Note: the PDK is modified. The flow below ran on ASAP7 with modified .lib files, in which the cells' delays, pin capacitances and power were randomly rescaled. The results are therefore not those of the original ASAP7. The other PDK files (.lef, .gds, wire RC) are unchanged.

[src/rtl/mmio_ctrl_pkg.sv]
// rtl/mmio_ctrl_pkg.sv - region codes, IO word offsets and read-select encoding
package mmio_ctrl_pkg;

  localparam logic [3:0] REGION_DMEM = 4'b0001;
  localparam logic [3:0] REGION_IMEM = 4'b0010;
  localparam logic [3:0] REGION_BIOS = 4'b0100;
  localparam logic [3:0] REGION_IO   = 4'b1000;

  // IO offsets as word indices within the IO region (byte address bits 27:2)
  localparam logic [25:0] IO_STATUS  = 26'h0;
  localparam logic [25:0] IO_RX_DATA = 26'h1;
  localparam logic [25:0] IO_TX_DATA = 26'h2;
  localparam logic [25:0] IO_CYCLE   = 26'h4;
  localparam logic [25:0] IO_INSTRET = 26'h5;
  localparam logic [25:0] IO_CNT_CLR = 26'h6;

  typedef enum logic [1:0] {
    SEL_NONE,
    SEL_DMEM,
    SEL_BIOS,
    SEL_IO
  } sel_e;

  function automatic sel_e region_sel(input logic [3:0] region);
    case (region)
      REGION_DMEM: return SEL_DMEM;
      REGION_BIOS: return SEL_BIOS;
      REGION_IO:   return SEL_IO;
      default:     return SEL_NONE;
    endcase
  endfunction

endpackage

[src/rtl/mmio_ctrl_if.sv]
// rtl/mmio_ctrl_if.sv - core-side memory bus between the pipeline and mmio_ctrl
interface mmio_ctrl_if;
  logic [31:0] mem_adr;
  logic [31:0] mem_wdata;
  logic [3:0]  wea;
  logic [31:0] din;

  modport master (output mem_adr, output mem_wdata, output wea, input din);
  modport slave  (input mem_adr, input mem_wdata, input wea, output din);
endinterface

[src/rtl/mmio_ctrl_sync_fifo.sv]
// rtl/mmio_ctrl_sync_fifo.sv - synchronous FIFO with full/empty and same-cycle push/pop
module mmio_ctrl_sync_fifo #(
  parameter int WIDTH = 8,
  parameter int DEPTH = 4
) (
  input  logic             clk,
  input  logic             reset,
  input  logic             push,
  input  logic [WIDTH-1:0] push_data,
  input  logic             pop,
  output logic [WIDTH-1:0] pop_data,
  output logic             full,
  output logic             empty
);

  localparam int PW = $clog2(DEPTH);

  logic [WIDTH-1:0] mem [DEPTH];
  logic [PW-1:0]    wr_ptr;
  logic [PW-1:0]    rd_ptr;
  logic [PW:0]      count;
  logic             push_ok;
  logic             pop_ok;

  assign full     = (count == (PW+1)'(DEPTH));
  assign empty    = (count == '0);
  assign pop_ok   = pop & ~empty;
  // A push into a full FIFO is still accepted when the head leaves in the same cycle
  assign push_ok  = push & (~full | pop_ok);
  assign pop_data = mem[rd_ptr];

  always_ff @(posedge clk) begin
    if (push_ok) mem[wr_ptr] <= push_data;
  end

  always_ff @(posedge clk) begin
    if (reset) begin
      wr_ptr <= '0;
      rd_ptr <= '0;
      count  <= '0;
    end else begin
      if (push_ok) wr_ptr <= wr_ptr + PW'(1);
      if (pop_ok)  rd_ptr <= rd_ptr + PW'(1);
      count <= count + (PW+1)'(push_ok) - (PW+1)'(pop_ok);
    end
  end

endmodule

[src/rtl/mmio_ctrl.sv]
// rtl/mmio_ctrl.sv - address decode, BRAM port steering, UART FIFOs and perf counters
module mmio_ctrl
  import mmio_ctrl_pkg::*;
#(
  parameter int TX_DEPTH = 4,
  parameter int AW       = 14
) (
  input  logic          clk,
  input  logic          reset,
  mmio_ctrl_if.slave    bus,
  input  logic [31:0]   pc,
  input  logic          instr_retire,
  output logic [AW-1:0] dmem_addr,
  output logic [AW-1:0] imem_addr,
  output logic [AW-1:0] bios_addr,
  output logic [3:0]    dmem_we,
  output logic [3:0]    imem_we,
  output logic [31:0]   dmem_wdata,
  output logic [31:0]   imem_wdata,
  input  logic [31:0]   dmem_dout,
  input  logic [31:0]   bios_dout,
  output logic [7:0]    tx_data,
  output logic          tx_valid,
  input  logic          tx_ready,
  input  logic [7:0]    rx_data,
  input  logic          rx_valid,
  output logic          rx_ready
);

  logic [3:0]  region;
  logic [25:0] io_idx;
  logic        is_io;
  logic        store;
  logic        rx_pop;
  logic        tx_push;
  logic        cnt_clr;
  logic        tx_full;
  logic        tx_empty;
  logic        rx_buf_full;
  logic [7:0]  rx_buf;
  logic [31:0] cycle_cnt;
  logic [31:0] instret_cnt;
  logic [31:0] io_rdata;
  logic [31:0] io_q;
  sel_e        sel_q;
  logic        unused_bits;

  assign region  = bus.mem_adr[31:28];
  assign io_idx  = bus.mem_adr[27:2];
  assign is_io   = (region == REGION_IO);
  assign store   = |bus.wea;
  // Any non-store cycle addressing the RX data word counts as the read that pops it
  assign rx_pop  = is_io && io_idx == IO_RX_DATA && !store;
  assign tx_push = is_io && io_idx == IO_TX_DATA && store;
  assign cnt_clr = is_io && io_idx == IO_CNT_CLR && store;

  assign dmem_addr  = bus.mem_adr[AW+1:2];
  assign imem_addr  = bus.mem_adr[AW+1:2];
  assign bios_addr  = bus.mem_adr[AW+1:2];
  assign dmem_wdata = bus.mem_wdata;
  assign imem_wdata = bus.mem_wdata;
  assign dmem_we    = (region == REGION_DMEM) ? bus.wea : 4'h0;
  assign imem_we    = (region == REGION_IMEM && pc[30]) ? bus.wea : 4'h0;

  assign unused_bits = ^{pc[31], pc[29:0], bus.mem_adr[1:0]};

  assign tx_valid = ~tx_empty;
  assign rx_ready = ~rx_buf_full | rx_pop;

  mmio_ctrl_sync_fifo #(
    .WIDTH (8),
    .DEPTH (TX_DEPTH)
  ) u_tx_fifo (
    .clk       (clk),
    .reset     (reset),
    .push      (tx_push),
    .push_data (bus.mem_wdata[7:0]),
    .pop       (tx_valid & tx_ready),
    .pop_data  (tx_data),
    .full      (tx_full),
    .empty     (tx_empty)
  );

  always_comb begin
    io_rdata = 32'h0;
    if (is_io) begin
      case (io_idx)
        IO_STATUS:  io_rdata = {30'b0, rx_buf_full, ~tx_full};
        IO_RX_DATA: io_rdata = {24'b0, rx_buf};
        IO_CYCLE:   io_rdata = cycle_cnt;
        IO_INSTRET: io_rdata = instret_cnt;
        default:    io_rdata = 32'h0;
      endcase
    end
  end

  always_ff @(posedge clk) begin
    if (reset) begin
      sel_q       <= SEL_NONE;
      io_q        <= 32'h0;
      cycle_cnt   <= 32'h0;
      instret_cnt <= 32'h0;
      rx_buf_full <= 1'b0;
      rx_buf      <= 8'h0;
    end else begin
      sel_q       <= region_sel(region);
      io_q        <= io_rdata;
      cycle_cnt   <= cnt_clr ? 32'h0 : cycle_cnt + 32'd1;
      instret_cnt <= cnt_clr ? 32'h0 : instret_cnt + {31'b0, instr_retire};
      // A capture wins over a pop so the buffer stays full with the newer byte
      if (rx_valid && rx_ready) begin
        rx_buf      <= rx_data;
        rx_buf_full <= 1'b1;
      end else if (rx_pop) begin
        rx_buf_full <= 1'b0;
      end
    end
  end

  always_comb begin
    bus.din = 32'h0;
    case (sel_q)
      SEL_DMEM: bus.din = dmem_dout;
      SEL_BIOS: bus.din = bios_dout;
      SEL_IO:   bus.din = io_q;
      default:  bus.din = 32'h0;
    endcase
  end

endmodule

[src/flat_wrapper.sv]
// flat-port wrapper written by rule: the top's interface ports become plain ports
module mmio_ctrl_flat import mmio_ctrl_pkg::*;
#(
  parameter int TX_DEPTH = 4,
  parameter int AW       = 14
)
  (clk, reset, pc, instr_retire, dmem_addr, imem_addr, bios_addr, dmem_we, imem_we, dmem_wdata, imem_wdata, dmem_dout, bios_dout, tx_data, tx_valid, tx_ready, rx_data, rx_valid, rx_ready, bus_mem_adr, bus_mem_wdata, bus_wea, bus_din);
  mmio_ctrl_if bus_i ();
  input  logic clk;
  input  logic reset;
  input  logic [31:0] pc;
  input  logic instr_retire;
  output logic [AW-1:0] dmem_addr;
  output logic [AW-1:0] imem_addr;
  output logic [AW-1:0] bios_addr;
  output logic [3:0] dmem_we;
  output logic [3:0] imem_we;
  output logic [31:0] dmem_wdata;
  output logic [31:0] imem_wdata;
  input  logic [31:0] dmem_dout;
  input  logic [31:0] bios_dout;
  output logic [7:0] tx_data;
  output logic tx_valid;
  input  logic tx_ready;
  input  logic [7:0] rx_data;
  input  logic rx_valid;
  output logic rx_ready;
  input wire logic [$bits(bus_i.mem_adr)-1:0] bus_mem_adr;
  input wire logic [$bits(bus_i.mem_wdata)-1:0] bus_mem_wdata;
  input wire logic [$bits(bus_i.wea)-1:0] bus_wea;
  output wire logic [$bits(bus_i.din)-1:0] bus_din;
  assign bus_i.mem_adr = bus_mem_adr;
  assign bus_i.mem_wdata = bus_mem_wdata;
  assign bus_i.wea = bus_wea;
  assign bus_din = bus_i.din;
  mmio_ctrl #(.TX_DEPTH(TX_DEPTH), .AW(AW)) u_core (.clk(clk), .reset(reset), .bus(bus_i), .pc(pc), .instr_retire(instr_retire), .dmem_addr(dmem_addr), .imem_addr(imem_addr), .bios_addr(bios_addr), .dmem_we(dmem_we), .imem_we(imem_we), .dmem_wdata(dmem_wdata), .imem_wdata(imem_wdata), .dmem_dout(dmem_dout), .bios_dout(bios_dout), .tx_data(tx_data), .tx_valid(tx_valid), .tx_ready(tx_ready), .rx_data(rx_data), .rx_valid(rx_valid), .rx_ready(rx_ready));
endmodule
[config.mk]
export PLATFORM = asap7
export DESIGN_NAME = mmio_ctrl_flat
export DESIGN_NICKNAME = d
export VERILOG_FILES = /design/src/rtl/mmio_ctrl_pkg.sv /design/src/rtl/mmio_ctrl_if.sv /design/src/rtl/mmio_ctrl_sync_fifo.sv /design/src/rtl/mmio_ctrl.sv /design/src/flat_wrapper.sv
export SDC_FILE = /design/constraint.sdc
export NUM_CORES = 1
export LEC_CHECK = 0
export BC_NLDM_LIB_FILES = /design/modified/asap7sc7p5t_AO_RVT_FF_nldm_211120.lib /design/modified/asap7sc7p5t_INVBUF_RVT_FF_nldm_220122.lib /design/modified/asap7sc7p5t_OA_RVT_FF_nldm_211120.lib /design/modified/asap7sc7p5t_SIMPLE_RVT_FF_nldm_211120.lib /design/modified/asap7sc7p5t_SEQ_RVT_FF_nldm_220123.lib
export BUFFER_PORTS_ARGS = -buffer_cell BUFx2_ASAP7_75t_R
export CORE_MARGIN = 1
export CORE_UTILIZATION = 30
export CORNER = BC
export DETAILED_ROUTE_END_ITERATION = 16
export GPL_TIMING_DRIVEN = 1
export PLACE_DENSITY = 0.64
export SETUP_SLACK_MARGIN = 30.0
export SKIP_CTS_REPAIR_TIMING = 1
export SLEW_MARGIN = 30
export SYNTH_ARGS = -nofsm -noshare
export SYNTH_HDL_FRONTEND = slang
export SYNTH_HIERARCHICAL = 1
export SYNTH_MINIMUM_KEEP_SIZE = 0
export SYNTH_SLANG_ARGS = --single-unit
[constraint.sdc]
# times in ps, capacitances in fF
create_clock -name clk -period 615 [get_ports clk]
set_input_delay 61.5 -clock clk [delete_from_list [all_inputs] [get_ports clk]]
set_output_delay 61.5 -clock clk [all_outputs]
set_load 1 [all_outputs]
[asap7_excerpts/config.mk]
# From asap7/config.mk (excerpt)
# A value set with ?= is a default, which the design's own settings replace.
export DONT_USE_CELLS          = *x1p*_ASAP7* *xp*_ASAP7*
export DONT_USE_CELLS          += SDF* ICG*
export IO_PLACER_H             ?= M4
export IO_PLACER_V             ?= M5
export PLACE_DENSITY ?= 0.60
export MIN_ROUTING_LAYER       ?= M2
export MIN_CLK_ROUTING_LAYER   ?= M4
export MAX_ROUTING_LAYER       ?= M7
[asap7_excerpts/tech.lef]
# From asap7/lef/asap7_tech_1x_201209.lef (excerpt)
LAYER M1
  TYPE ROUTING ;
  DIRECTION VERTICAL ;
  PITCH 0.036 ;
  WIDTH 0.018 ;
END M1
LAYER M2
  TYPE ROUTING ;
  DIRECTION HORIZONTAL ;
  WIDTH 0.018 ;
  PITCH 0.045 0.036 ;
END M2
LAYER M3
  TYPE ROUTING ;
  DIRECTION VERTICAL ;
  PITCH 0.036 ;
  WIDTH 0.018 ;
END M3
LAYER M4
  TYPE ROUTING ;
  DIRECTION HORIZONTAL ;
  PITCH 0.048 ;
  WIDTH 0.024 ;
END M4
LAYER M5
  TYPE ROUTING ;
  DIRECTION VERTICAL ;
  PITCH 0.048 ;
  WIDTH 0.024 ;
END M5
LAYER M6
  TYPE ROUTING ;
  DIRECTION HORIZONTAL ;
  PITCH 0.064 ;
  WIDTH 0.032 ;
END M6
LAYER M7
  TYPE ROUTING ;
  DIRECTION VERTICAL ;
  PITCH 0.064 ;
  WIDTH 0.032 ;
  TYPE ROUTING ;
  DIRECTION VERTICAL ;
END M7
# From asap7/lef/asap7sc7p5t_28_R_1x_220121a.lef (excerpt)
SITE asap7sc7p5t
  CLASS CORE ;
  SIZE 0.054 BY 0.270 ;
END asap7sc7p5t
[asap7_excerpts/setRC.tcl]
# From asap7/setRC.tcl (excerpt)
# kohm/um and fF/um, for estimates until the routed wires are extracted.
set_layer_rc -layer M2 -resistance 4.62311E-02 -capacitance 1.84542E-01
set_layer_rc -layer M3 -resistance 3.63251E-02 -capacitance 1.53955E-01
set_layer_rc -layer M4 -resistance 2.03083E-02 -capacitance 1.89434E-01
set_layer_rc -layer M5 -resistance 1.93005E-02 -capacitance 1.71593E-01
set_layer_rc -layer M6 -resistance 1.18619E-02 -capacitance 1.76146E-01
set_layer_rc -layer M7 -resistance 1.25311E-02 -capacitance 1.47030E-01
set_wire_rc -signal -resistance 3.23151E-02 -capacitance 1.73323E-01
set_wire_rc -clock -resistance 5.13971E-02 -capacitance 1.44549E-01
[asap7_excerpts/modified/cells.lib]
/* modified .lib: these are not the original PDK's values */
/* An excerpt, not the whole library; the values are the modified ones that the flow read. It holds,
   for a selection of cell families, the type with the most total area after synthesis of the first
   run. It also covers part of the worst setup path after synthesis of the first run. Delay tables
   are given for some arcs of that path, cut to the rows and columns near its slews and loads. Of an
   arc's conditions, only those that set its delay on the path are kept. The other tables are
   samples, cut to their first index points. All files have the units and conditions of the first.
   Everything else is left out. */
/* /design/modified/asap7sc7p5t_AO_RVT_FF_nldm_211120.lib (modified) */
library (asap7sc7p5t_AO_RVT_FF_nldm_211120) {
  delay_model : table_lookup;
  capacitive_load_unit (1,ff);
  leakage_power_unit : "1pW";
  time_unit : "1ps";
  voltage_unit : "1V";
  nom_voltage : 0.77;
  lu_table_template (delay_template_7x7_x1) {
    variable_1 : input_net_transition;
    variable_2 : total_output_net_capacitance;
  }
  cell (AO21x1_ASAP7_75t_R) {
    area : 0.08748;
    leakage_power () {
      value : 89.3965;
    }
    pin (Y) {
      direction : output;
      function : "(A1 * A2) + (B)";
      timing () {
        related_pin : "A1";
        timing_sense : positive_unate;
        timing_type : combinational;
        cell_rise (delay_template_7x7_x1) {
          index_1 ("5, 10");
          index_2 ("0.72, 1.44");
          values ( \
            "8.61385, 10.2029", \
            "9.22719, 10.8188" \
          );
        }
      }
    }
    pin (A1) {
      direction : input;
      capacitance : 0.78121;
    }
    pin (A2) {
      direction : input;
      capacitance : 0.799058;
    }
    pin (B) {
      direction : input;
      capacitance : 0.799423;
    }
  }
}
/* /design/modified/asap7sc7p5t_INVBUF_RVT_FF_nldm_220122.lib (modified) */
library (asap7sc7p5t_INVBUF_RVT_FF_nldm_211120) {
  lu_table_template (delay_template_7x7_x1) {
    variable_1 : input_net_transition;
    variable_2 : total_output_net_capacitance;
  }
  power_lut_template (power_template_7x7_x1) {
    variable_1 : input_transition_time;
    variable_2 : total_output_net_capacitance;
  }
  cell (BUFx2_ASAP7_75t_R) {
    area : 0.0729;
    leakage_power () {
      value : 96.5462;
    }
    pin (Y) {
      direction : output;
      function : "A";
      internal_power () {
        related_pin : "A";
        rise_power (power_template_7x7_x1) {
          index_1 ("5, 10, 20");
          index_2 ("1.44, 2.88");
          values ( \
            "0.209536, 0.219098", \
            "0.203264, 0.21159", \
            "0.197938, 0.203756" \
          );
        }
      }
    }
    pin (A) {
      direction : input;
      capacitance : 0.652057;
    }
  }
  cell (BUFx3_ASAP7_75t_R) {
    area : 0.08748;
    pin (Y) {
      direction : output;
      function : "A";
      timing () {
        related_pin : "A";
        timing_sense : positive_unate;
        timing_type : combinational;
        cell_fall (delay_template_7x7_x1) {
          index_1 ("10, 20");
          index_2 ("5.76, 11.52, 23.04");
          values ( \
            "15.9372, 20.1608, 28.1599", \
            "18.6525, 22.8874, 30.8801" \
          );
        }
      }
    }
    pin (A) {
      direction : input;
      capacitance : 0.78367;
    }
  }
  cell (INVx1_ASAP7_75t_R) {
    area : 0.04374;
    leakage_power () {
      value : 47.6197;
    }
    pin (Y) {
      direction : output;
      function : "!A";
      timing () {
        related_pin : "A";
        timing_sense : negative_unate;
        timing_type : combinational;
        cell_rise (delay_template_7x7_x1) {
          index_1 ("5, 10");
          index_2 ("1.44, 2.88");
          values ( \
            "5.68443, 8.75088", \
            "7.01793, 10.0706" \
          );
        }
      }
    }
    pin (A) {
      direction : input;
      capacitance : 0.758925;
    }
  }
}
/* /design/modified/asap7sc7p5t_OA_RVT_FF_nldm_211120.lib (modified) */
library (asap7sc7p5t_OA_RVT_FF_nldm_211120) {
  lu_table_template (delay_template_7x7_x1) {
    variable_1 : input_net_transition;
    variable_2 : total_output_net_capacitance;
  }
  power_lut_template (power_template_7x7_x1) {
    variable_1 : input_transition_time;
    variable_2 : total_output_net_capacitance;
  }
  cell (OA211x2_ASAP7_75t_R) {
    area : 0.11664;
    leakage_power () {
      value : 199.963;
    }
    pin (Y) {
      direction : output;
      function : "(A1 * B * C) + (A2 * B * C)";
      timing () {
        related_pin : "A1";
        timing_sense : positive_unate;
        timing_type : combinational;
        cell_rise (delay_template_7x7_x1) {
          index_1 ("5, 10, 20");
          index_2 ("1.44, 2.88");
          values ( \
            "16.4551, 18.907", \
            "17.6619, 20.0324", \
            "19.9853, 22.4133" \
          );
        }
      }
      internal_power () {
        related_pin : "C";
        when : "(!A1 * A2 * B)";
        rise_power (power_template_7x7_x1) {
          index_1 ("5, 10");
          index_2 ("1.44, 2.88");
          values ( \
            "0.186241, 0.191109", \
            "0.184514, 0.189217" \
          );
        }
      }
    }
    pin (A1) {
      direction : input;
      capacitance : 0.649399;
    }
    pin (A2) {
      direction : input;
      capacitance : 0.684503;
    }
    pin (B) {
      direction : input;
      capacitance : 0.52442;
    }
    pin (C) {
      direction : input;
      capacitance : 0.536713;
    }
  }
}
/* /design/modified/asap7sc7p5t_SIMPLE_RVT_FF_nldm_211120.lib (modified) */
library (asap7sc7p5t_SIMPLE_RVT_FF_nldm_250407) {
  lu_table_template (delay_template_7x7) {
    variable_1 : input_net_transition;
    variable_2 : total_output_net_capacitance;
  }
  cell (AND2x2_ASAP7_75t_R) {
    area : 0.08748;
    pin (Y) {
      direction : output;
      function : "(A * B)";
      timing () {
        related_pin : "B";
        timing_sense : positive_unate;
        timing_type : combinational;
        cell_rise (delay_template_7x7) {
          index_1 ("5, 10");
          index_2 ("1.44, 2.88, 5.76, 11.52");
          values ( \
            "9.75024, 11.4329, 14.326, 19.6345", \
            "10.725, 12.4003, 15.3024, 20.6121" \
          );
        }
      }
    }
    pin (A) {
      direction : input;
      capacitance : 0.582493;
    }
    pin (B) {
      direction : input;
      capacitance : 0.594321;
    }
  }
  cell (AND3x1_ASAP7_75t_R) {
    area : 0.08748;
    cell_leakage_power : 105.106;
    leakage_power () {
      value : 105.106;
    }
    pin (Y) {
      direction : output;
      function : "(A * B * C)";
    }
    pin (A) {
      direction : input;
      capacitance : 0.672922;
    }
    pin (B) {
      direction : input;
      capacitance : 0.63082;
    }
    pin (C) {
      direction : input;
      capacitance : 0.66478;
    }
  }
  cell (FAx1_ASAP7_75t_R) {
    area : 0.20412;
    cell_leakage_power : 197.785;
    leakage_power () {
      value : 197.785;
    }
    pin (CON) {
      direction : output;
      function : "(!A * !B) + (!A * !CI) + (!B * !CI)";
      timing () {
        related_pin : "CI";
        timing_sense : negative_unate;
        timing_type : combinational;
        when : "(A * !B)";
        cell_fall (delay_template_7x7) {
          index_1 ("5, 10, 20");
          index_2 ("0.72, 1.44");
          values ( \
            "9.12104, 11.6444", \
            "10.324, 12.8671", \
            "12.7365, 15.3599" \
          );
        }
      }
    }
    pin (SN) {
      direction : output;
      function : "(A * B * !CI) + (A * !B * CI) + (!A * B * CI) + (!A * !B * !CI)";
    }
    pin (A) {
      direction : input;
      capacitance : 2.24761;
    }
    pin (B) {
      direction : input;
      capacitance : 2.46618;
    }
    pin (CI) {
      direction : input;
      capacitance : 1.81642;
    }
  }
  cell (NAND2x1_ASAP7_75t_R) {
    area : 0.08748;
    cell_leakage_power : 102.962;
    leakage_power () {
      value : 102.962;
    }
    pin (Y) {
      direction : output;
      function : "(!A) + (!B)";
      timing () {
        related_pin : "A";
        timing_sense : negative_unate;
        timing_type : combinational;
        cell_rise (delay_template_7x7) {
          index_1 ("5, 10");
          index_2 ("0.72, 1.44");
          values ( \
            "5.04071, 6.34218", \
            "6.10609, 7.41533" \
          );
        }
      }
    }
    pin (A) {
      direction : input;
      capacitance : 1.57531;
    }
    pin (B) {
      direction : input;
      capacitance : 1.5776;
    }
  }
  cell (NOR2x1_ASAP7_75t_R) {
    area : 0.08748;
    cell_leakage_power : 61.9284;
    leakage_power () {
      value : 61.9284;
    }
    pin (Y) {
      direction : output;
      function : "(!A * !B)";
      timing () {
        related_pin : "B";
        timing_sense : negative_unate;
        timing_type : combinational;
        cell_rise (delay_template_7x7) {
          index_1 ("5, 10, 20");
          index_2 ("0.72, 1.44");
          values ( \
            "4.65897, 6.1896", \
            "5.73358, 7.35548", \
            "7.11263, 9.28395" \
          );
        }
      }
    }
    pin (A) {
      direction : input;
      capacitance : 1.47074;
    }
    pin (B) {
      direction : input;
      capacitance : 1.49066;
    }
  }
  cell (OR3x1_ASAP7_75t_R) {
    area : 0.08748;
    cell_leakage_power : 145.613;
    leakage_power () {
      value : 145.613;
    }
    pin (Y) {
      direction : output;
      function : "(A) + (B) + (C)";
    }
    pin (A) {
      direction : input;
      capacitance : 0.862877;
    }
    pin (B) {
      direction : input;
      capacitance : 0.809407;
    }
    pin (C) {
      direction : input;
      capacitance : 0.853074;
    }
  }
  cell (OR4x1_ASAP7_75t_R) {
    area : 0.10206;
    pin (Y) {
      direction : output;
      function : "(A) + (B) + (C) + (D)";
      timing () {
        related_pin : "C";
        timing_sense : positive_unate;
        timing_type : combinational;
        cell_fall (delay_template_7x7) {
          index_1 ("5, 10");
          index_2 ("0.72, 1.44, 2.88");
          values ( \
            "16.7574, 18.6886, 21.8405", \
            "17.3559, 19.2782, 22.4337" \
          );
        }
      }
    }
    pin (A) {
      direction : input;
      capacitance : 0.867148;
    }
    pin (B) {
      direction : input;
      capacitance : 0.810011;
    }
    pin (C) {
      direction : input;
      capacitance : 0.808281;
    }
    pin (D) {
      direction : input;
      capacitance : 0.832185;
    }
  }
  cell (XNOR2x2_ASAP7_75t_R) {
    area : 0.16038;
    cell_leakage_power : 245.44;
    leakage_power () {
      value : 245.44;
    }
    pin (Y) {
      direction : output;
      function : "(A * B) + (!A * !B)";
      timing () {
        related_pin : "B";
        timing_sense : negative_unate;
        timing_type : combinational;
        when : "!A";
        cell_fall (delay_template_7x7) {
          index_1 ("5, 10");
          index_2 ("1.44, 2.88");
          values ( \
            "18.1744, 20.0945", \
            "19.0625, 20.9788" \
          );
        }
      }
    }
    pin (A) {
      direction : input;
      capacitance : 1.22293;
    }
    pin (B) {
      direction : input;
      capacitance : 1.1462;
    }
  }
}
/* /design/modified/asap7sc7p5t_SEQ_RVT_FF_nldm_220123.lib (modified) */
library (asap7sc7p5t_SEQ_RVT_FF_nldm_220123) {
  lu_table_template (delay_template_7x7) {
    variable_1 : input_net_transition;
    variable_2 : total_output_net_capacitance;
  }
  power_lut_template (passive_power_template_7x1) {
    variable_1 : input_transition_time;
  }
  cell (DFFHQNx1_ASAP7_75t_R) {
    area : 0.2916;
    leakage_power () {
      value : 206.456;
    }
    pin (QN) {
      direction : output;
      function : "IQN";
      timing () {
        related_pin : "CLK";
        timing_sense : non_unate;
        timing_type : rising_edge;
        cell_rise (delay_template_7x7) {
          index_1 ("5, 10, 20");
          index_2 ("0.72, 1.44, 2.88");
          values ( \
            "27.3415, 30.0398, 34.4516", \
            "28.6155, 31.2816, 35.6985", \
            "30.6923, 33.3923, 37.8033" \
          );
        }
      }
    }
    pin (CLK) {
      direction : input;
      capacitance : 0.657733;
      internal_power () {
        when : "(!D * !QN)";
        fall_power (passive_power_template_7x1) {
          index_1 ("5, 10, 20");
          values ( \
            "0.627747, 0.62268, 0.61817" \
          );
        }
      }
    }
    pin (D) {
      direction : input;
      capacitance : 0.782901;
    }
    ff (IQN,IQNN) {
      clocked_on : "CLK";
      next_state : "!D";
    }
  }
}
(results with the modified .lib)
# Use of the excerpt's cells after synthesis of the first run

Instances and area:

| cell                          | number | area of all instances (µm²) |
|---|---|---|
| DFFHQNx1                      | 148    | 43.157 |
| BUFx2                         | 135    | 9.842 |
| OA211x2                       | 51     | 5.949 |
| NOR2x1                        | 65     | 5.686 |
| AO21x1                        | 64     | 5.599 |
| NAND2x1                       | 64     | 5.599 |
| AND3x1                        | 46     | 4.024 |
| OR3x1                         | 42     | 3.674 |
| INVx1                         | 72     | 3.149 |
| XNOR2x2                       | 14     | 2.245 |
| OR4x1                         | 20     | 2.041 |
| AND2x2                        | 23     | 2.012 |
| BUFx3                         | 16     | 1.400 |
| FAx1                          | 1      | 0.204 |
| types not in the excerpt (29) | 197    | 24.684 |
| total                         | 958    | 119.264 |

# Slew, load and delay along the worst setup path after synthesis of the first run

No wires, ideal clock.

Path kind: input to register
Input arrival: 61.5 ps

Arcs:

| cell    | arc     | transitions | input transition (ps) | fanout | load capacitance (fF) | arc delay (ps) | output arrival (ps) |
|---|---|---|---|---|---|---|---|
| OR4x1   | D->Y    | fall->fall  | 0.0                   | 1      | 0.85                  | 16.9           | 78.4 |
| OR3x1   | C->Y    | fall->fall  | 7.1                   | 3      | 2.22                  | 16.7           | 95.1 |
| BUFx3   | A->Y    | fall->fall  | 10.6                  | 10     | 8.18                  | 17.9           | 113.0 |
| OR4x1   | A->Y    | fall->fall  | 14.6                  | 1      | 0.81                  | 16.3           | 129.3 |
| OR4x1   | C->Y    | fall->fall  | 7.0                   | 1      | 0.76                  | 17.1           | 146.4 |
| INVx1   | A->Y    | fall->rise  | 7.0                   | 1      | 1.51                  | 6.3            | 152.8 |
| BUFx6f  | A->Y    | rise->rise  | 8.9                   | 7      | 8.91                  | 13.8           | 166.6 |
| XOR2x2  | B->Y    | rise->rise  | 10.8                  | 1      | 0.59                  | 17.8           | 184.4 |
| AND2x2  | B->Y    | rise->rise  | 4.9                   | 2      | 3.30                  | 11.8           | 196.2 |
| FAx1    | CI->CON | rise->fall  | 9.3                   | 1      | 1.04                  | 11.3           | 207.5 |
| XNOR2x2 | B->Y    | fall->rise  | 21.1                  | 1      | 1.15                  | 17.8           | 225.4 |
| XNOR2x2 | B->Y    | rise->fall  | 6.4                   | 1      | 1.49                  | 18.5           | 243.8 |
| NOR2x1  | B->Y    | fall->rise  | 6.5                   | 1      | 0.78                  | 5.1            | 248.9 |

Data arrival time: 248.9 ps
Required time: 602.7 ps
Path slack: 353.7 ps

(results with the modified .lib)
==> reports/results.ini, run 1 <==
[clock_tree]
cts_root_buf = BUFx4
cts.sink_count = 148
cts_buffers = 17
htree_levels = 4
clockBufferDepth = 2
clkLatencyLatePin_ps = 58
tritoncts = done
path_clk_slew_ps = 13

[grt]
use_m3 = 0.120
use_m2 = 0.138
grt_max_degree = 59
grt_pass1_vias = 7918
use_m4 = 0.0230
overflow = 0
track_usage = 0.0638
top_usage_layer = M2
grt_pass1_wl_um = 3970

[finish]
fin_area_sq_um = 133
final_cell_mix = BUFx2, DFFHQNx1, INVx1, NOR2x1
nets = 1223
area_growth_pct = 11.7
drive_above_1_share = 0.410
mostFrequentLayoutCell = BUFx2
n_antenna_cell = 0

[worst_hold_path]
min_from = rx_data[1]
hp-class = in2reg

[routing]
drt_first_pass_iters = 4
drcViolationCount = 0
wire_per_inst_um = 2.17
vias = 8474
antenna_left = 0
totalWireLength_um = 2620
drt-initial-drc-count = 187
routed_via_density = 7.04

[setup_path]
critPathKind = reg2out
arrival_ps = 276
cpPeakStageDelay_ps = 83
crit_path_top_delay_cell = NOR2x1
worst-path-max-fanout = 33
worstPathCellList = INVx1 -> NOR2x1 -> AO22x1 -> BUFx2
cp-end-kind = primary output
critPathLaunch = u_core/sel_q[1]
startpoint_type = register
timing.rr.start = u_core/u_tx_fifo/count[1]
crit_required_ps = 554

[die]
die_w_um = 21.9
die_h_um = 21.9
dieArea_sq_um = 481
core_sq_um = 392
ios = 333
start_util = 0.304
rows = 73

[sta]
final_hold_viol_count = 0
slew_viol_final = 0
period_needed_ps = 338
relSlewSlack = 0.459
tightest_slew_ps = 173
fin_ws_ps = 277
setup_tns_ps = 0
period_share = 0.549
setup_viol = 0
fmax_ghz = 2.96
clock_skew_ps = 4.82
rsz0062_at_grt = no

[yosys]
synth.area.top_cells = DFFHQNx1, BUFx2, OA211x2
ys_warn_count = 34
synth_seq_area_share = 0.362
syn-mean-instance-area_sq_um = 0.124
ys_types = 43
syn_inst = 958
synthArstFlopShare = 0
synth_seq_cells = 148
synth_ff_type = DFFHQNx1
synthesis.nets = 1136
netlist_area_sq_um = 119
synth_top_area_frac = 0.362
synth_top_area_cell = DFFHQNx1

[pwr]
ir_drop_v = 0.00178
p_leak_uw = 0.120
pwr_density_cell_nw_per_um2 = 5580

[place]
post-place-ws_ps = 295
dp_hpwl_um = 2020
io_buffers = 227
globalplace.congestion = 0.569
placed_area_sq_um = 127

[job]
max_cap_violations = 0

[run_status]
status = finished clean

==> through the flow <==
step / hold slack, ps / std cells / total power (uW) / util
final: 18.9 / 1204 / 743 / 0.340
after global routing: 15.7 / 1204 / 762 / 0.340
after CTS: 16.0 / 1202 / 748 / 0.339
after detailed placement: 33.6 / 1170 / 395 / 0.325
after global placement: 33.0 / 1170 / 395 / 0.325
after floorplan: 31.7 / 958 / 374 / -
==> power by group <==
group          internal [uW]  switching, uW  total [uW]
clock                    165            193         358
combinational           29.6           35.3        65.0
sequential               315           4.36         320
total                    510            233         743
==> worst max-delay path, delay by kind of cell (launching register included) <==
kind	cells	cell delay, ps
AOI/OAI and AO/OA	1	28
buffers and inverters	2	69
DFF	1	28
and+or+nand+nor	1	83
==> cell usage after synthesis (2+ instances only) <==
cell type / n
NOR2x1: 65
AO211x2: 2
XOR2x2: 6
BUFx3: 16
OA21x2: 32
OAI21x1: 32
AO21x1: 64
DFFHQNx1: 148
OR4x2: 4
AOI221x1: 8
XNOR2x2: 14
NAND2x1: 64
BUFx12f: 2
AO22x1: 32
BUFx2: 135
OA222x2: 6
AND4x1: 2
OR2x2: 21
AND3x1: 46
INVx1: 72
AND2x2: 23
NOR3x1: 3
BUFx6f: 8
OR5x1: 19
NOR2x2: 3
OA211x2: 51
OR4x1: 20
AOI21x1: 4
OR3x1: 42
==> routing by layer <==
metal  up-vias  routed length, um  part of all wire
M7           -                  0                 0
M6           4                 13            0.0050
M5          28                199             0.076
M4         235                204             0.078
M3         446               1180              0.45
M2        4377               1020              0.39
M1        3384                  -                 -
==> sequential cells by signal, indices dropped and copies added (netlist names), named ones only <==
| register | cells |
|---|---|
| u_core/u_tx_fifo/mem | 32 |
| u_core/io_q | 32 |
| u_core/u_tx_fifo/count | 3 |
| u_core/instret_cnt | 32 |
| u_core/rx_buf | 8 |
| u_core/cycle_cnt | 32 |
| u_core/u_tx_fifo/wr_ptr | 2 |
| u_core/sel_q | 2 |
| u_core/rx_buf_full | 1 |
| u_core/u_tx_fifo/rd_ptr | 2 |
==> logic make-up after synthesis <==
group,Yosys count,share of synthesized area
buffers and inverters,236,0.137
AO/OA/AOI/OAI,233,0.223
flip-flops,148,0.362
adder cells (fa/ha/maj),1,0.00171
AND/OR/NAND/NOR,320,0.249
XOR/XNOR,20,0.0269
==> path summary, 6_finish.rpt <==
kind                                                    to  slack [ps]  depth (start not counted)
worst min register to register            u_core/rx_buf[1]          34                          1
worst max register to register  u_core/u_tx_fifo/mem[1][5]         412                          7
worst min-delay path                      u_core/rx_buf[1]          19                          3
worst max-delay path                           bus_din[15]         277                          4
==> final cells by class <==
cell class                 count  area [sq um]
clock inverter                13          2.14
fill                        1775           258
multi-input combinational    574          59.8
tap                          146          4.26
clock buffer                  19          3.59
inverter                      74          3.30
sequential                   148          43.2
timing repair buffer         230          17.0
Power figures use the tool's default switching activity.
==> inputs of run 2 (changes only) <==
==> constraint.sdc (replaced) <==
# times in ps, capacitances in fF
create_clock -name clk -period 350 [get_ports clk]
set_input_delay 35 -clock clk [delete_from_list [all_inputs] [get_ports clk]]
set_output_delay 35 -clock clk [all_outputs]
set_load 1 [all_outputs]
(results with the modified .lib)
==> reports/results.ini, run 2 (same netlist as run 1, synthesis figures left out) <==
[run_status]
status = finished clean

[place]
io_buffers = 227
placedCellCount = 1174
globalplace.congestion = 0.571
dp_hpwl_um = 2030

[routing]
antenna_left = 0
drcViolationCount = 0
vias = 8619
drt-initial-drc-count = 181
drt_first_pass_iters = 4
wire_per_inst_um = 2.15
routed_via_density = 7.03
totalWireLength_um = 2640

[setup_path]
critPathKind = reg2out
crit_path_top_delay_cell = NOR2x1
crit_required_ps = 315
cpPeakStageDelay_ps = 66
worst-path-max-fanout = 32
worstPathCellList = NOR2x1 -> AO22x1 -> BUFx2
startpoint_type = register
cp-end-kind = primary output
arrival_ps = 239

[sta]
setup_tns_ps = 0
setup_viol = 0
slew_viol_final = 0
final_hold_viol_count = 0
period_needed_ps = 274
fmax_ghz = 3.65
rsz0062_at_grt = no
tightest_slew_ps = 133
clock_skew_ps = 4.72
period_share = 0.783
relSlewSlack = 0.583

[clock_tree]
clockBufferDepth = 2
cts_root_buf = BUFx4
clkLatencyLatePin_ps = 59
cts.sink_count = 148
htree_levels = 4
tritoncts = done
path_clk_slew_ps = 13
cts_buffers = 17

[grt]
track_usage = 0.0645
overflow = 0
grt_pass1_vias = 8030
grt_max_degree = 59
grt_pass1_wl_um = 4020

[pwr]
cellInternalPower_uw = 916
power_frac_clock = 0.472
total_power_uw = 1290
ir_drop_v = 0.00338
swShare = 0.291
seq_power_share = 0.436
p_leak_uw = 0.120
power.share.combinational = 0.092
pwr_density_cell_nw_per_um2 = 9650
switching_power_uw = 375

[finish]
drive_above_1_share = 0.422
nets = 1245
fill_cells = 1854
n_antenna_cell = 0
final_cell_mix = BUFx2, DFFHQNx1, INVx1, NOR2x1
area_growth_pct = 12.2
mostFrequentLayoutCell = BUFx2
seq_area_sq_um = 43.2
fin_util = 0.342
multi_input_comb_area_sq_um = 59.8
fin_cells = 1226

[die]
core_sq_um = 392
start_util = 0.304
dieArea_sq_um = 481
die_h_um = 21.9
ios = 333
rows = 73
die_w_um = 21.9

[worst_hold_path]
hp-class = in2reg

[job]
max_cap_violations = 0

run 2: cell types whose count changed in the layout (fill, tap and decap cells not counted), sizes merged:
cell / delta
CKINVDC: -4
INV: -1
BUF: +27
run 2: power by group through the flow:
stage          clock, uW  sequential, uW  combinational, uW
6_report             610             563                119
5_1_grt              636             563                125
4_1_cts              617             563                115
3_5_place_dp           0             580                115
3_3_place_gp           0             580                114
2_1_floorplan          0             578               80.2
run 2: area by class of cell:
class                           instances  area share
Clock buffer                           24      0.0304
Tap cell                              146      0.0318
Timing Repair Buffer                  252       0.138
Sequential cell                       148       0.323
Inverter                               74      0.0246
Clock inverter                          8     0.00577
Multi-Input combinational cell        574       0.447
run 2: layer usage:
layer / up-vias / wire [um] / global-route usage / part of all wire
M1: 3428 / - / - / -
M2: 4459 / 1040 / 0.143 / 0.39
M6: 4 / 14 / 0.00350 / 0.0053
M7: - / 0 / 0 / 0
M3: 458 / 1170 / 0.117 / 0.44
M4: 240 / 215 / 0.0250 / 0.081
M5: 30 / 200 / 0.0308 / 0.076
run 2: final timing paths:
kind / from / cells after the start / endpoint / slack, ps
setup / recovery: u_core/sel_q[0] / 3 / bus_din[25] / 76
hold / removal: rx_data[1] / 4 / u_core/rx_buf[1] / 2
setup reg to reg: u_core/u_tx_fifo/count[1] / 7 / u_core/u_tx_fifo/mem[1][4] / 145
hold reg to reg: u_core/rx_buf[1] / 1 / u_core/rx_buf[1] / 33
run 2: critical path, delay by kind of cell, from the launching register on:
kind	cells	cell delay (ps)
buffers and inverters	1	12
AO/OA/AOI/OAI	1	25
flip-flops	1	64
AND/OR/NAND/NOR	1	66
run 2: through the flow:
stage	worst slack [ps]	hold slack (ps)	instance area (sq um)
detailed placement	85.9	32.9	128
finish	76.1	2.36	134
global route	64.7	0.414	134
floorplan	115	31.7	119
CTS	74.4	-9.85	132
global placement	85.8	33.0	128
==> inputs of run 3 (changes only) <==
==> constraint.sdc (replaced) <==
# times in ps, capacitances in fF
create_clock -name clk -period 270 [get_ports clk]
set_input_delay 27 -clock clk [delete_from_list [all_inputs] [get_ports clk]]
set_output_delay 27 -clock clk [all_outputs]
set_load 1 [all_outputs]
(results with the modified .lib)
==> reports/results.ini, run 3 (same netlist as run 1, synthesis figures left out) <==
[setup_path]
crit_family = buffers and inverters
critPathBufInv = 4
worstPathCellList = INVx1 -> BUFx3 -> NOR2x1 -> BUFx3 -> AO22x1 -> BUFx2
cpPeakStageDelay_ps = 28
crit_path_top_delay_cell = DFFHQNx1
worst-path-max-fanout = 33
worst_path_most_repeated_cell = BUFx3
cp-end-kind = primary output
crit_required_ps = 243
arrival_ps = 204
startpoint_type = register
critPathKind = reg2out

[pwr]
pwr_density_cell_nw_per_um2 = 12300
power_frac_clock = 0.472
swShare = 0.302
seq_power_share = 0.429
power.share.combinational = 0.099
p_leak_uw = 0.124
ir_drop_v = 0.00525
switching_power_uw = 513
cellInternalPower_uw = 1180

[die]
ios = 333
core_sq_um = 392
dieArea_sq_um = 481
rows = 73
die_w_um = 21.9
die_h_um = 21.9
start_util = 0.304

[grt]
grt_pass1_vias = 8046
overflow = 0
track_usage = 0.0646
grt_pass1_wl_um = 4000
grt_max_degree = 49

[sta]
slew_viol_final = 0
period_needed_ps = 231
clock_skew_ps = 4.59
period_share = 0.857
rsz0062_at_grt = no
setup_viol = 0
setup_tns_ps = 0
relSlewSlack = 0.613
fmax_ghz = 4.32
final_hold_viol_count = 0
tightest_slew_ps = 124

[place]
globalplace.congestion = 0.570
dp_hpwl_um = 2060
io_buffers = 227

[clock_tree]
cts_root_buf = BUFx4
clkLatencyLatePin_ps = 58
path_clk_slew_ps = 12
cts.sink_count = 148
htree_levels = 4
cts_buffers = 17
tritoncts = done
clockBufferDepth = 2

[routing]
routed_via_density = 6.91
vias = 8767
totalWireLength_um = 2700
antenna_left = 0
dr_wl_m3_um = 1210
wl_m2_um = 1050
wire_per_inst_um = 2.12
drt-initial-drc-count = 176
wl_m4_um = 212
drcViolationCount = 0
drt_first_pass_iters = 4

[job]
max_cap_violations = 0

[finish]
drive_above_1_share = 0.444
nets = 1289
final_cell_mix = BUFx2, DFFHQNx1, INVx1, NOR2x1
multi_input_comb_area_sq_um = 59.8
fill_cells = 1880
mostFrequentLayoutCell = BUFx2
seq_area_sq_um = 43.2
fin_util = 0.352
area_growth_pct = 15.5
n_antenna_cell = 0

[worst_hold_path]
hp-class = in2reg

[run_status]
status = finished clean

## run 3: final timing paths
kind                             startpoint                          to  slack (ps)  cells after the start
setup / recovery            u_core/sel_q[1]                 bus_din[25]          39                      6
hold / removal             bus_mem_wdata[5]  u_core/u_tx_fifo/mem[1][5]           4                      4
setup reg to reg  u_core/u_tx_fifo/count[1]  u_core/u_tx_fifo/mem[1][0]          63                      7
hold reg to reg            u_core/rx_buf[1]            u_core/rx_buf[1]          33                      1
## run 3: power by group through the flow
| stage | registers [uW] | logic [uW] | clock network [uW] |
|---|---|---|---|
| CTS | 729 | 150 | 811 |
| detailed placement | 751 | 150 | 0 |
| global route | 728 | 176 | 833 |
| global placement | 751 | 150 | 0 |
| floorplan | 749 | 104 | 0 |
| finish | 728 | 167 | 801 |
## run 3: cell type report
| class | instances | share of cell area |
|---|---|---|
| Clock buffer | 21 | 0.0277 |
| Clock inverter | 10 | 0.0106 |
| Inverter | 74 | 0.0239 |
| Multi-Input combinational cell | 574 | 0.434 |
| Sequential cell | 148 | 0.313 |
| Tap cell | 146 | 0.0309 |
| Timing Repair Buffer | 296 | 0.160 |
## run 3: worst register-to-register path, delay by kind of cell, from the launching register on
kind	cells	stage delay (ps)
compound gates	2	55
simple gates	4	87
buf+inv	1	9
flops	1	48
## run 3: per-stage QoR
stage	total power, uW	hold slack, ps	std cells	cell area, sq um	worst slack (ps)
2_1_floorplan	853	28.8	958	119	43.2
3_3_place_gp	901	32.9	1181	128	42.5
3_5_place_dp	902	33.8	1181	128	41.8
4_1_cts	1690	-22.4	1212	133	23.6
5_1_grt	1740	-0.396	1269	138	30.0
6_report	1700	3.53	1269	138	38.6
## run 3: per-layer routing
layer / GRT usage / vias up / share of wire
M3: 0.120 / 437 / 0.45
M6: 0.00350 / 4 / 0.0048
M1: - / 3515 / -
M4: 0.0239 / 241 / 0.079
M5: 0.0327 / 28 / 0.077
M7: 0 / - / 0
M2: 0.140 / 4542 / 0.39
